`src/rtl/ipv4_pkg.sv`:
```
// Shared IPv4 header types and constants for the header extraction and checksum path.
// The header struct is laid out in network (wire) field order, MSB first.
package ipv4_pkg;

    typedef struct packed {
        logic [3:0]  version;
        logic [3:0]  ihl;
        logic [7:0]  tos;
        logic [15:0] length;
        logic [15:0] id;
        logic [2:0]  flags;
        logic [12:0] frag_offset;
        logic [7:0]  ttl;
        logic [7:0]  protocol;
        logic [15:0] checksum;
        logic [31:0] src_addr;
        logic [31:0] dst_addr;
    } ipv4_hdr_t;

    localparam int unsigned IPV4_MIN_HDR_BYTES = 20;
    localparam logic [3:0]  IPV4_VERSION       = 4'd4;

endpackage

```
`src/rtl/ipv4_header_extract.sv`:
```
// Assembles the first 20 bytes of each IPv4 packet into a 160-bit header word,
// drops malformed packets and counts emitted headers and drops.
module ipv4_header_extract
    import ipv4_pkg::*;
#(
    parameter int unsigned CNT_WIDTH = 32
) (
    input  logic                 clk,
    input  logic                 sresetn,
    // Packet stream slave
    input  logic [63:0]          pkt_in_tdata_i,
    input  logic [7:0]           pkt_in_tkeep_i,
    input  logic                 pkt_in_tvalid_i,
    input  logic                 pkt_in_tlast_i,
    output logic                 pkt_in_tready_o,
    // Header word master
    output logic [159:0]         ipv4_header_tdata_o,
    output logic [19:0]          ipv4_header_tstrb_o,
    output logic [19:0]          ipv4_header_tkeep_o,
    output logic                 ipv4_header_tvalid_o,
    output logic                 ipv4_header_tlast_o,
    output logic                 ipv4_header_tid_o,
    output logic                 ipv4_header_tdest_o,
    output logic                 ipv4_header_tuser_o,
    // Status
    output logic                 err_short_o,
    output logic                 err_version_o,
    output logic                 err_length_o,
    output logic                 opt_present_o,
    output logic [CNT_WIDTH-1:0] hdr_count_o,
    output logic [CNT_WIDTH-1:0] drop_count_o
);

    typedef enum logic [1:0] {StHdr0, StHdr1, StHdr2, StPayload} state_e;

    localparam logic [CNT_WIDTH-1:0] CntOne = CNT_WIDTH'(1);

    state_e                 state_q;
    logic [159:0]           hdr_q;
    logic [159:0]           out_tdata_q;
    logic                   out_tvalid_q;
    logic                   err_short_q;
    logic                   err_version_q;
    logic                   err_length_q;
    logic                   opt_present_q;
    logic [CNT_WIDTH-1:0]   hdr_count_q;
    logic [CNT_WIDTH-1:0]   drop_count_q;

    ipv4_hdr_t full_hdr;
    logic      bad_version;
    logic      bad_length;
    logic      has_opts;
    logic      tail_short;
    logic      unused_keep;

    // The HDR2 beat completes the header in the same cycle the decision is registered.
    always_comb begin
        full_hdr    = ipv4_hdr_t'({hdr_q[159:32], pkt_in_tdata_i[63:32]});
        bad_version = full_hdr.version != IPV4_VERSION;
        bad_length  = full_hdr.length < 16'(IPV4_MIN_HDR_BYTES);
        has_opts    = full_hdr.ihl > 4'd5;
        tail_short  = pkt_in_tlast_i && (pkt_in_tkeep_i[7:4] != 4'hF);
    end

    assign unused_keep = ^pkt_in_tkeep_i[3:0];

    always_ff @(posedge clk) begin
        if (!sresetn) begin
            state_q       <= StHdr0;
            hdr_q         <= '0;
            out_tdata_q   <= '0;
            out_tvalid_q  <= 1'b0;
            err_short_q   <= 1'b0;
            err_version_q <= 1'b0;
            err_length_q  <= 1'b0;
            opt_present_q <= 1'b0;
            hdr_count_q   <= '0;
            drop_count_q  <= '0;
        end else begin
            out_tvalid_q  <= 1'b0;
            err_short_q   <= 1'b0;
            err_version_q <= 1'b0;
            err_length_q  <= 1'b0;
            opt_present_q <= 1'b0;
            if (pkt_in_tvalid_i) begin
                unique case (state_q)
                    StHdr0: begin
                        hdr_q[159:96] <= pkt_in_tdata_i;
                        if (pkt_in_tlast_i) begin
                            err_short_q  <= 1'b1;
                            drop_count_q <= drop_count_q + CntOne;
                        end else begin
                            state_q <= StHdr1;
                        end
                    end
                    StHdr1: begin
                        hdr_q[95:32] <= pkt_in_tdata_i;
                        if (pkt_in_tlast_i) begin
                            err_short_q  <= 1'b1;
                            drop_count_q <= drop_count_q + CntOne;
                            state_q      <= StHdr0;
                        end else begin
                            state_q <= StHdr2;
                        end
                    end
                    StHdr2: begin
                        hdr_q[31:0] <= pkt_in_tdata_i[63:32];
                        state_q     <= pkt_in_tlast_i ? StHdr0 : StPayload;
                        if (tail_short) begin
                            err_short_q  <= 1'b1;
                            drop_count_q <= drop_count_q + CntOne;
                        end else begin
                            err_version_q <= bad_version;
                            err_length_q  <= bad_length;
                            opt_present_q <= has_opts;
                            if (bad_version || bad_length) begin
                                drop_count_q <= drop_count_q + CntOne;
                            end else begin
                                // Output word only changes on an emit, so it stays stable
                                // while the next packet's first beat is captured.
                                out_tvalid_q <= 1'b1;
                                out_tdata_q  <= full_hdr;
                                hdr_count_q  <= hdr_count_q + CntOne;
                            end
                        end
                    end
                    StPayload: begin
                        if (pkt_in_tlast_i) begin
                            state_q <= StHdr0;
                        end
                    end
                    default: state_q <= StHdr0;
                endcase
            end
        end
    end

    assign pkt_in_tready_o      = 1'b1;
    assign ipv4_header_tdata_o  = out_tdata_q;
    assign ipv4_header_tvalid_o = out_tvalid_q;
    assign ipv4_header_tlast_o  = out_tvalid_q;
    assign ipv4_header_tstrb_o  = '1;
    assign ipv4_header_tkeep_o  = '1;
    assign ipv4_header_tid_o    = 1'b0;
    assign ipv4_header_tdest_o  = 1'b0;
    assign ipv4_header_tuser_o  = 1'b0;
    assign err_short_o          = err_short_q;
    assign err_version_o        = err_version_q;
    assign err_length_o         = err_length_q;
    assign opt_present_o        = opt_present_q;
    assign hdr_count_o          = hdr_count_q;
    assign drop_count_o         = drop_count_q;

endmodule

```
`config.mk`:
```
export PLATFORM = asap7
export DESIGN_NAME = ipv4_header_extract
export DESIGN_NICKNAME = d
export VERILOG_FILES = /design/src/rtl/ipv4_pkg.sv /design/src/rtl/ipv4_header_extract.sv
export SDC_FILE = /design/constraint.sdc
export NUM_CORES = 1
export LEC_CHECK = 0
export ABC_AREA = 1
export BUFFER_PORTS_ARGS = -buffer_cell BUFx2_ASAP7_75t_R
export CORE_ASPECT_RATIO = 2
export CORE_MARGIN = 1
export CORE_UTILIZATION = 50
export CORNER = WC
export DETAILED_ROUTE_END_ITERATION = 10
export PLACE_DENSITY_LB_ADDON = 0.25
export SKIP_LAST_GASP = 1
export SLEW_MARGIN = 10
export SYNTH_ARGS = -nofsm -noshare
export SYNTH_HDL_FRONTEND = slang
export SYNTH_SLANG_ARGS = --single-unit
```
`constraint.sdc`:
```
# times in ps, capacitances in fF
create_clock -name clk -period 590 [get_ports clk]
set_clock_uncertainty 15 [all_clocks]
set_input_delay 0 -clock clk [delete_from_list [all_inputs] [get_ports clk]]
set_output_delay 0 -clock clk [all_outputs]
set_load 0.5 [all_outputs]
```
==> results of run 1 <==
## state kept, by name (all words and copies together), names as in the netlist
name,count
drop_count_o,32
err_length_o,1
err_short_o,1
err_version_o,1
hdr_count_o,32
hdr_q,128
ipv4_header_tdata_o,160
ipv4_header_tlast_o,1
opt_present_o,1
state_q,2
## Yosys cell counts
cell	number
NAND3x1	7
BUFx4f	3
BUFx12f	11
OR3x1	3
NOR2x2	4
NAND3x2	1
TIEHIx1	1
NAND2x1	167
OA21x2	78
OA211x2	66
INVx1	376
BUFx3	22
BUFx5	1
DFFHQNx1	359
AOI21x1	160
TIELOx1	1
AND4x1	4
AND3x1	25
BUFx2	178
OR4x1	1
BUFx4	1
NOR3x1	13
BUFx6f	7
AND2x2	35
NOR2x1	243
AND3x4	1
AO21x1	77
NAND2x2	4
NOR3x2	1
OR2x2	2
OAI21x1	40
INVx2	3
AOI211x1	105
XOR2x2	12
## area by class of cell
class	count	area share [%]
clock buffer	27	2.31
clock inverter	5	0.175
inverter	379	5.58
multi-input combinational	1049	37.8
sequential	359	35.0
tap	234	2.28
tie	44	0.643
timing repair buffer	644	16.2
## cell families (layout without fill, tap and decap cells)
logic type      count (synthesis)  in the layout  share of synthesized area [%]
flops                         359            359                           41.2
other cells                     2             44                         0.0344
compound gates                526            526                           25.2
simple gates                  511            511                           18.6
xor+xnor                       12             12                          0.758
buf+inv                       602           1055                           14.2
## layout by cell type (no fill, tap or decap), types with 3 or more instances in the layout
| cell type | netlist | routed |
|---|---|---|
| INVx2 | 3 | 3 |
| AND2x2 | 35 | 35 |
| BUFx16f | 0 | 16 |
| AND4x1 | 4 | 4 |
| BUFx5 | 1 | 11 |
| AO21x1 | 77 | 77 |
| BUFx8 | 0 | 3 |
| OR3x1 | 3 | 3 |
| BUFx4f | 3 | 4 |
| AOI21x1 | 160 | 160 |
| BUFx2 | 178 | 614 |
| BUFx6f | 7 | 11 |
| DFFHQNx1 | 359 | 359 |
| NAND3x1 | 7 | 7 |
| OA211x2 | 66 | 66 |
| NAND2x1 | 167 | 167 |
| NOR2x2 | 4 | 4 |
| BUFx3 | 22 | 9 |
| NOR2x1 | 243 | 243 |
| TIELOx1 | 1 | 3 |
| XOR2x2 | 12 | 12 |
| INVx6 | 0 | 3 |
| NAND2x2 | 4 | 4 |
| INVx1 | 376 | 374 |
| AOI211x1 | 105 | 105 |
| OA21x2 | 78 | 78 |
| OAI21x1 | 40 | 40 |
| AND3x1 | 25 | 25 |
| NOR3x1 | 13 | 13 |
| TIEHIx1 | 1 | 41 |
## layer usage
metal	share of wire [%]	vias to the layer above	global-route usage (%)	wire length, µm
M7	0	-	0	0
M1	-	7121	-	-
M5	2.5	0	1.98	139
M3	52	897	24.3	2910
M2	35	9405	22.9	1940
M6	0	0	0	0
M4	10	149	3.41	570
## critical path, cell delays in order (launching register included)
cell      delay, ps
DFFHQNx1         95
NAND2x1          36
NOR2x1           24
NAND2x1          31
NOR2x2           34
NOR3x2           44
BUFx5           110
NOR2x1           46
AOI211x1         30
BUFx2            38
## power by group
| part | switching (mW) | internal (mW) | total [mW] | leakage, nW |
|---|---|---|---|---|
| logic | 0.0587 | 0.0536 | 0.115 | 2620 |
| clock network | 0.196 | 0.195 | 0.391 | 156 |
| registers | 0.0123 | 0.590 | 0.603 | 928 |
## metrics by stage
step | utilization [%] | hold WS (ps)
after floorplan | - | -10.1
after global placement | 53.8 | 28.1
after detailed placement | 53.8 | 29.6
after CTS | 59.6 | 0.0276
after global routing | 59.7 | 2.02
final | 59.7 | 5.24
## worst max path at each step
stage	slack (ps)	startpoint	to
detailed placement	84	hdr_q[141]$_SDFFE_PN0P_	ipv4_header_tdata_o[126]$_SDFFE_PN0P_
global route	18	hdr_q[141]$_SDFFE_PN0P_	ipv4_header_tdata_o[4]$_SDFFE_PN0P_
global placement	94	hdr_q[141]$_SDFFE_PN0P_	ipv4_header_tdata_o[126]$_SDFFE_PN0P_
finish	41	hdr_q[141]$_SDFFE_PN0P_	ipv4_header_tdata_o[4]$_SDFFE_PN0P_
floorplan	168	state_q[1]$_SDFFE_PN0P_	drop_count_o[12]$_SDFFE_PN0P_
CTS	53	hdr_q[141]$_SDFFE_PN0P_	ipv4_header_tdata_o[4]$_SDFFE_PN0P_
## timing repair
item                                   in CTS  in global routing
endpoints found under the hold margin     193                  1
hold buffers                              301                  1
resized for setup                           0                  0
==> flow_summary.yaml, run 1 <==
worst_hold_path:
  holdPathEnd: "err_short_o$_SDFF_PN0_"
  hp-class: "in -> reg"
  min_from: "pkt_in_tlast_i"
  hold_depth: 6
synthesis:
  synth_top_area_share_pct: 41.2
  syn_area_per_cell_um2: 0.126
  yosysTopAreaCell: "DFFHQNx1"
  synth-seq-cells: 359
  synth.top_cells.by_area: "DFFHQNx1 41%, NOR2x1 8.4%, AOI21x1 7.3%"
  netlist_instances: 2012
  yosysWarnings: 1
  ys_types: 34
  syn_area_um2: 254
  yosysSeqAreaShare_pct: 41.2
run:
  max_cap_viol_count: 0
cells_and_area:
  design_area_um2: 299
  syn2layout_area_growth_pct: 17.8
  diodes: 0
  fin_cells: 2741
  drive_gt1_share_pct: 35.3
  nets: 2572
  multi_input_comb_area_um2: 113
  nFillCells: 2551
  seq_area_um2: 105
worst_setup_path:
  ff2ff_path_depth: 9
  cp_max_fo: 58
  rrSetupSlack_ps: 41
  r2r-end: "ipv4_header_tdata_o[4]$_SDFFE_PN0P_"
  crit_required_ps: 680
  r2r-start: "hdr_q[141]$_SDFFE_PN0P_"
  cp-end-kind: "register"
  critPathArrivalTime_ps: 639
  startpoint_type: "register"
  path_class: "reg -> reg"
clocking:
  cts_buffer_depth: 3
  path_clk_slew_ps: 26
  clock-sinks: 359
  cts_inserted_buffers: 19
  cts_max_level: 1
  insertion_delay_ps: 128
  cts_tree: "built"
  cts_setup_buffers: 0
  cts_root_buffer: "BUFx8"
timing:
  slew_viol_final: 0
  fin_tns_setup_ps: 0
  final_hold_viol_count: 0
  fin_crit_sh_pct: 93.0
  fin_crit_ps: 549
  rsz0062_at_grt: "false"
  worst_pin_slew_ps: 221
  clock.fmax_mhz: 1820
  slew_headroom_pct: 31.1
  setup_slack_ps: 41.2
  setup_violations: 0
route:
  drt_pass1_iterations: 4
  via_count: 17572
  via_per_inst: 6.41
  drc_errors: 0
  first_iter_violations: 233
  wl_per_cell_um: 2.03
  wl_um: 5560
  final_antenna_net_count: 0
outcome:
  status: "finished clean"
grt:
  grt_usage_pct: 10.9
  grt_max_degree: 65
  grt_pass1_vias: 17292
  grt_pass1_wl_um: 8760
  grt_overflow: 0
die:
  die-area_um2: 608
  die_h_um: 33.9
  io_pins: 350
  coreArea_um2: 502
  start_util_pct: 50.6
  die_x_um: 17.9
  std_cell_rows: 117
placed_design:
  dpl.cell_count: 2407
  pre_cts_slack_ps: 84.2
  gp_congestion: 0.548
  hpwlAfterDp_um: 3850
  io_buffers: 301
  dpl_cell_area_um2: 270
power_and_ir_drop:
  finalPower_mw: 1.11
  powerDensity_mw_per_mm2: 3700
  power.leakage_nw: 3700
  ir_drop_mv: 3.57
(Power assumes the default switching activity.)
==> inputs of run 2 (changes only) <==
--- a/config.mk
+++ b/config.mk
@@ -7,6 +7,7 @@
 export LEC_CHECK = 0
 export ABC_AREA = 1
 export BUFFER_PORTS_ARGS = -buffer_cell BUFx2_ASAP7_75t_R
+export CAP_MARGIN = 30
 export CORE_ASPECT_RATIO = 2
 export CORE_MARGIN = 1
 export CORE_UTILIZATION = 50
==> constraint.sdc (replaced) <==
# times in ps, capacitances in fF
create_clock -name clk -period 700 [get_ports clk]
set_clock_uncertainty 15 [all_clocks]
set_input_delay 0 -clock clk [delete_from_list [all_inputs] [get_ports clk]]
set_output_delay 0 -clock clk [all_outputs]
set_load 0.5 [all_outputs]
==> run 2 against run 1 <==
Against the previous run:
- first-iteration DRC count is 15% higher
- worst setup slack better by 79 ps
- global-route usage hardly changed
- utilization is 0.061 points lower
- worst hold slack worse by 3.0 ps
- routed wire length is 0.52% higher
- non-clock buffer count is 10 lower
- sequential power is 16% lower
- critical endpoint is now ipv4_header_tdata_o[29]$_SDFFE_PN0P_
- largest cell class unchanged
==> flow_summary.yaml, run 2 (synthesis results as in run 1) <==
placed_design:
  pre_cts_slack_ps: 154
  io_buffers: 301
  dpl_cell_area_um2: 268
  hpwlAfterDp_um: 3800
  gp_congestion: 0.547
outcome:
  status: "finished clean"
route:
  drc_errors: 0
  wl_per_cell_um: 2.05
  drt_pass1_iterations: 4
  via_per_inst: 6.42
  first_iter_violations: 267
  final_antenna_net_count: 0
  wl_um: 5590
  via_count: 17537
clocking:
  path_clk_slew_ps: 26
  insertion_delay_ps: 126
  cts_inserted_buffers: 19
  cts_buffer_depth: 3
  clock-sinks: 359
  cts_tree: "built"
  cts_setup_buffers: 0
  cts_max_level: 1
  cts_root_buffer: "BUFx8"
power_and_ir_drop:
  clkPwrFrac_pct: 36.6
  internal-power_mw: 0.723
  pwr-share-seq_pct: 53.3
  switchingPower_mw: 0.227
  power.leakage_nw: 3680
  powerDensity_mw_per_mm2: 3190
  ir_drop_mv: 2.96
  power_frac_comb_pct: 10.1
  swShare_pct: 23.8
cells_and_area:
  drive_gt1_share_pct: 35.1
  diodes: 0
  mostFrequentLayoutCell: "BUFx2"
  syn2layout_area_growth_pct: 17.7
  largest_reg_flops: 160
  design_area_um2: 299
  nets: 2562
  most-common-layout-cells: "613 x BUFx2, 374 x INVx1, 359 x DFFHQNx1, 243 x NOR2x1, 167 x NAND2x1"
  nFillCells: 2533
die:
  die-area_um2: 608
  io_pins: 350
  coreArea_um2: 502
  die_h_um: 33.9
  std_cell_rows: 117
  start_util_pct: 50.6
  die_x_um: 17.9
worst_setup_path:
  path_buf_inv: 2
  cp_max_fo: 68
  ff2ff_path_depth: 9
  startpoint_type: "register"
  r2r-end: "ipv4_header_tdata_o[29]$_SDFFE_PN0P_"
  r2r-start: "hdr_q[141]$_SDFFE_PN0P_"
  critPathTopFamily: "simple AND/OR/NAND/NOR gates"
  critical_path.cell_chain: "NAND2x1 -> NOR2x1 -> NAND2x1 -> NOR2x2 -> NOR3x2 -> BUFx6f -> NOR2x1 -> AOI211x1 -> BUFx2"
  cp_slowest_cell: "DFFHQNx1"
  crit_required_ps: 785
  path_class: "reg -> reg"
  slowest_delay_ps: 95
  cp-end-kind: "register"
  rrSetupSlack_ps: 121
  critPathArrivalTime_ps: 664
grt:
  grt_pass1_vias: 17172
  grt_max_degree: 69
  grt_overflow: 0
  grt_usage_pct: 10.9
  grt_pass1_wl_um: 8720
timing:
  setup_slack_ps: 121
  hold_ws_ps: 2.28
  clock.fmax_mhz: 1730
  slew_viol_final: 0
  worst_pin_slew_ps: 245
  fin_tns_setup_ps: 0
  rsz0062_at_grt: "false"
  fin_crit_ps: 579
  slew_headroom_pct: 23.3
  fin_crit_sh_pct: 82.8
  setup_violations: 0
  final_hold_viol_count: 0
run:
  max_cap_viol_count: 0
worst_hold_path:
  holdPathEnd: "ipv4_header_tdata_o[28]$_SDFFE_PN0P_"
  hold_depth: 6
  hp-class: "in -> reg"
  min_from: "pkt_in_tdata_i[60]"
[run 2: changes by cell type in the layout (fill, tap and decap cells not counted), sizes merged]
cell / change
BUF: -11
CKINVDC: +1
INV: +1
[run 2: worst max-delay path by stage]
stage	startpoint	to	cells after the start
6_report	hdr_q[141]$_SDFFE_PN0P_	ipv4_header_tdata_o[29]$_SDFFE_PN0P_	9
2_1_floorplan	state_q[1]$_SDFFE_PN0P_	drop_count_o[12]$_SDFFE_PN0P_	9
3_3_place_gp	hdr_q[141]$_SDFFE_PN0P_	ipv4_header_tdata_o[126]$_SDFFE_PN0P_	9
3_5_place_dp	hdr_q[134]$_SDFFE_PN0P_	ipv4_header_tdata_o[116]$_SDFFE_PN0P_	9
4_1_cts	hdr_q[134]$_SDFFE_PN0P_	ipv4_header_tdata_o[7]$_SDFFE_PN0P_	10
5_1_grt	hdr_q[134]$_SDFFE_PN0P_	ipv4_header_tdata_o[22]$_SDFFE_PN0P_	9
[run 2: worst register-to-register path: stages, from the launching register on]
cell,delay (ps)
DFFHQNx1,95
NAND2x1,37
NOR2x1,23
NAND2x1,31
NOR2x2,35
NOR3x2,66
BUFx6f,92
NOR2x1,98
AOI211x1,27
BUFx2,37
[run 2: routing by layer]
layer	share of wire (%)	track usage, %	routed length [µm]	vias to the layer above
M6	0	0	0	0
M2	35	22.6	1950	9376
M1	-	-	-	7102
M4	10	3.45	569	142
M3	52	24.3	2920	917
M7	0	0	0	-
M5	2.6	2.10	147	0
[run 2: area by class of cell]
type / instances / area, µm² / share of cell area [%]
multi-input combinational: 1049 / 113 / 37.9
timing repair buffer: 634 / 47.2 / 15.8
sequential: 359 / 105 / 35.0
tie: 44 / 1.92 / 0.644
clock buffer: 26 / 7.42 / 2.48
tap: 234 / 6.82 / 2.28
clock inverter: 7 / 0.904 / 0.302
inverter: 379 / 16.7 / 5.59
[run 2: power by group through the flow]
stage	Combinational [mW]	Clock, mW	Sequential, mW
detailed placement	0.0755	0	0.525
finish	0.0967	0.349	0.508
floorplan	0.0736	0	0.524
CTS	0.0963	0.354	0.508
global route	0.103	0.366	0.508
global placement	0.0749	0	0.524
[run 2: stage by stage]
| stage | cells | total power [mW] | utilization [%] |
|---|---|---|---|
| after floorplan | 2054 | 0.597 | - |
| after global placement | 2396 | 0.599 | 53.5 |
| after detailed placement | 2396 | 0.600 | 53.5 |
| after CTS | 2731 | 0.959 | 59.6 |
| after global routing | 2732 | 0.977 | 59.6 |
| final | 2732 | 0.954 | 59.6 |
[run 2: repair_timing]
action                     CTS  global route
hold buffers               302             1
hold endpoints to repair   201             1
setup endpoints to repair    0             0
gates resized for setup      0             0
==> inputs of run 3 (changes only) <==
--- a/config.mk
+++ b/config.mk
@@ -5,7 +5,7 @@
 export SDC_FILE = /design/constraint.sdc
 export NUM_CORES = 1
 export LEC_CHECK = 0
-export ABC_AREA = 1
+export ABC_AREA = 0
 export BUFFER_PORTS_ARGS = -buffer_cell BUFx2_ASAP7_75t_R
 export CAP_MARGIN = 30
 export CORE_ASPECT_RATIO = 2
==> constraint.sdc (replaced) <==
# times in ps, capacitances in fF
create_clock -name clk -period 470 [get_ports clk]
set_clock_uncertainty 15 [all_clocks]
set_input_delay 0 -clock clk [delete_from_list [all_inputs] [get_ports clk]]
set_output_delay 0 -clock clk [all_outputs]
set_load 0.5 [all_outputs]
==> run 3 against run 2 <==
Against the previous run:
- the run now ends with negative setup slack unresolved
- design area fell by 4.1%
- cell count shrank 7.1%
- clock-buffer cell count is the same
- register-to-register slack got worse by 140 ps
- synthesized cell count is 5.6% lower
- combinational power up 45%
- via count fell by 3.9%
- utilization rose by 1.7 points
- largest power group unchanged
- highest routed layer unchanged
==> flow_summary.yaml, run 3 <==
worst_setup_path:
  cpMostUsedCell: "BUFx12f"
  cp-end-kind: "register"
  startpoint_type: "register"
  cp_max_fo: 10
  crit_required_ps: 560
  path_buf_inv: 3
  critPathTopFamily: "simple AND/OR/NAND/NOR gates"
  cp.depth: 9
  cp_slowest_cell: "DFFHQNx1"
  critPathArrivalTime_ps: 581
  critical_path.cell_chain: "NAND2x1 -> OR5x1 -> AOI211x1 -> BUFx6f -> AND2x6 -> BUFx12f -> BUFx12f -> AND3x1 -> OA21x2"
  slowest_delay_ps: 85
  ff2ff_path_depth: 9
  path_class: "reg -> reg"
clocking:
  cts_tree: "built"
  cts_root_buffer: "BUFx8"
  cts_max_level: 1
  path_clk_slew_ps: 26
  cts_buffer_depth: 3
  cts_inserted_buffers: 19
  insertion_delay_ps: 126
  clock-sinks: 359
die:
  std_cell_rows: 113
  die_x_um: 17.4
  coreArea_um2: 468
  io_pins: 350
  start_util_pct: 50.6
  die-area_um2: 570
  die_h_um: 32.8
timing:
  worst_pin_slew_ps: 221
  clock.fmax_mhz: 2040
  setup_slack_ps: -21.3
  hold_ws_ps: 11.0
  rsz0062_at_grt: "true"
  fin_crit_sh_pct: 105
  slew_viol_final: 0
  fin_crit_ps: 491
  fin_tns_setup_ps: -2070
  slew_headroom_pct: 31.0
  setup_violations: 171
  final_hold_viol_count: 0
route:
  wl_per_cell_um: 2.09
  drc_errors: 0
  via_per_inst: 6.64
  via_count: 16856
  first_iter_violations: 352
  wl_um: 5310
  final_antenna_net_count: 0
  drt_pass1_iterations: 4
power_and_ir_drop:
  internal-power_mw: 1.04
  finalPower_mw: 1.37
  powerDensity_mw_per_mm2: 4780
  ir_drop_mv: 3.56
  switchingPower_mw: 0.321
  power_frac_comb_pct: 10.3
  pwr-share-seq_pct: 55.4
  swShare_pct: 23.4
  power.leakage_nw: 4280
  clkPwrFrac_pct: 34.3
synthesis:
  synth_comb_area_leader: "buffers and inverters"
  synth_top_area_share_pct: 44.2
  yosys.area_share.adder_pct: 0
  syn_area_per_cell_um2: 0.125
  yosysWarnings: 1
  yosysSeqAreaShare_pct: 44.2
  synth_most_common_cell: "BUFx2"
  synth_compound_area_share_pct: 17.5
  synth.top_cells.by_area: "DFFHQNx1 44%, OA211x2 14%, BUFx2 13%"
  yosysTopAreaCell: "DFFHQNx1"
  async_flop_share_pct: 0
  synth-simple-area-share_pct: 17.2
  synth-seq-cells: 359
  synth_common_cells: "430 x BUFx2, 359 x DFFHQNx1, 290 x OA211x2"
  synthFlopType: "DFFHQNx1"
  synthXorXnorAreaFrac_pct: 2.45
  syn_area_um2: 237
  netlist_instances: 1899
  ys_types: 32
placed_design:
  io_buffers: 301
  hpwlAfterDp_um: 3590
  gp_congestion: 0.557
  pre_cts_slack_ps: -44.2
worst_hold_path:
  hold_depth: 6
  hp-class: "in -> reg"
cells_and_area:
  mostFrequentLayoutCell: "BUFx2"
  most-common-layout-cells: "713 x BUFx2, 359 x DFFHQNx1, 290 x OA211x2, 238 x INVx1, 214 x NAND2x1"
  syn2layout_area_growth_pct: 21.1
  nets: 2375
  drive_gt1_share_pct: 54.6
  diodes: 0
  largest_reg_flops: 160
grt:
  grt_overflow: 0
  grt_pass1_wl_um: 8120
  grt_pass1_vias: 15942
  grt_usage_pct: 10.7
  grt_max_degree: 127
outcome:
  violations: "negative setup slack"
  status: "finished, violations left"
run:
  max_cap_viol_count: 0
## run 3: path summary, 6_finish.rpt
kind	from	to	slack, ps
hold / removal	pkt_in_tvalid_i	ipv4_header_tdata_o[159]$_SDFFE_PN0P_	11
hold reg to reg	ipv4_header_tdata_o[156]$_SDFFE_PN0P_	ipv4_header_tdata_o[156]$_SDFFE_PN0P_	74
setup / recovery	hdr_q[156]$_SDFFE_PN0P_	hdr_count_o[20]$_SDFFE_PN0P_	-21
setup reg to reg	hdr_q[156]$_SDFFE_PN0P_	hdr_count_o[20]$_SDFFE_PN0P_	-21
## run 3: metal layers
metal / wire, µm / global-route usage (%)
M2: 1870 / 22.5
M3: 2750 / 23.6
M4: 524 / 3.28
M5: 158 / 2.49
M6: 0 / 0
M7: 0 / 0
## run 3: timing repair
item	in CTS	in global routing
endpoints found under the setup margin	219	219
hold buffers	328	1
cloned	4	6
setup buffers	8	3
hold endpoints to repair	212	3
gates resized for setup	42	38
pin swaps	12	1
## run 3: through the flow
| step | instance area, µm² | instances | util (%) |
|---|---|---|---|
| 4_1_cts | 283 | 2527 | 60.5 |
| 3_3_place_gp | 249 | 2154 | 53.2 |
| 2_1_floorplan | 243 | 1941 | - |
| 6_report | 287 | 2537 | 61.3 |
| 5_1_grt | 287 | 2537 | 61.3 |
| 3_5_place_dp | 249 | 2154 | 53.2 |
## run 3: worst reg2reg max path, stage delays in order, from the launching register on
cell      delay [ps]
DFFHQNx1          85
NAND2x1           24
OR5x1             83
AOI211x1          31
BUFx6f            37
AND2x6            48
BUFx12f           38
BUFx12f           40
AND3x1            38
OA21x2            31
## run 3: cell families (layout without fill, tap and decap cells)
family,after synthesis,after routing
xor+xnor,36,36
other cells,2,44
flops,359,359
compound gates,364,364
simple gates,448,449
buf+inv,690,1059
## run 3: area by class of cell
class,count,area [µm²]
Fill cell,2335,181
Sequential cell,359,105
Multi-Input combinational cell,849,91.5
Timing Repair Buffer,787,64.3
Inverter,239,10.5
Tap cell,226,6.59
Clock buffer,26,6.43
Tie cell,44,1.92
Clock inverter,7,0.802
## run 3: power by group through the flow
stage                     Combinational [mW]  Sequential (mW)  Clock, mW
final                                  0.140            0.759      0.470
after global routing                   0.147            0.759      0.496
after floorplan                       0.0963            0.783          0
after global placement                0.0985            0.783          0
after detailed placement              0.0991            0.783          0
after CTS                              0.138            0.759      0.476
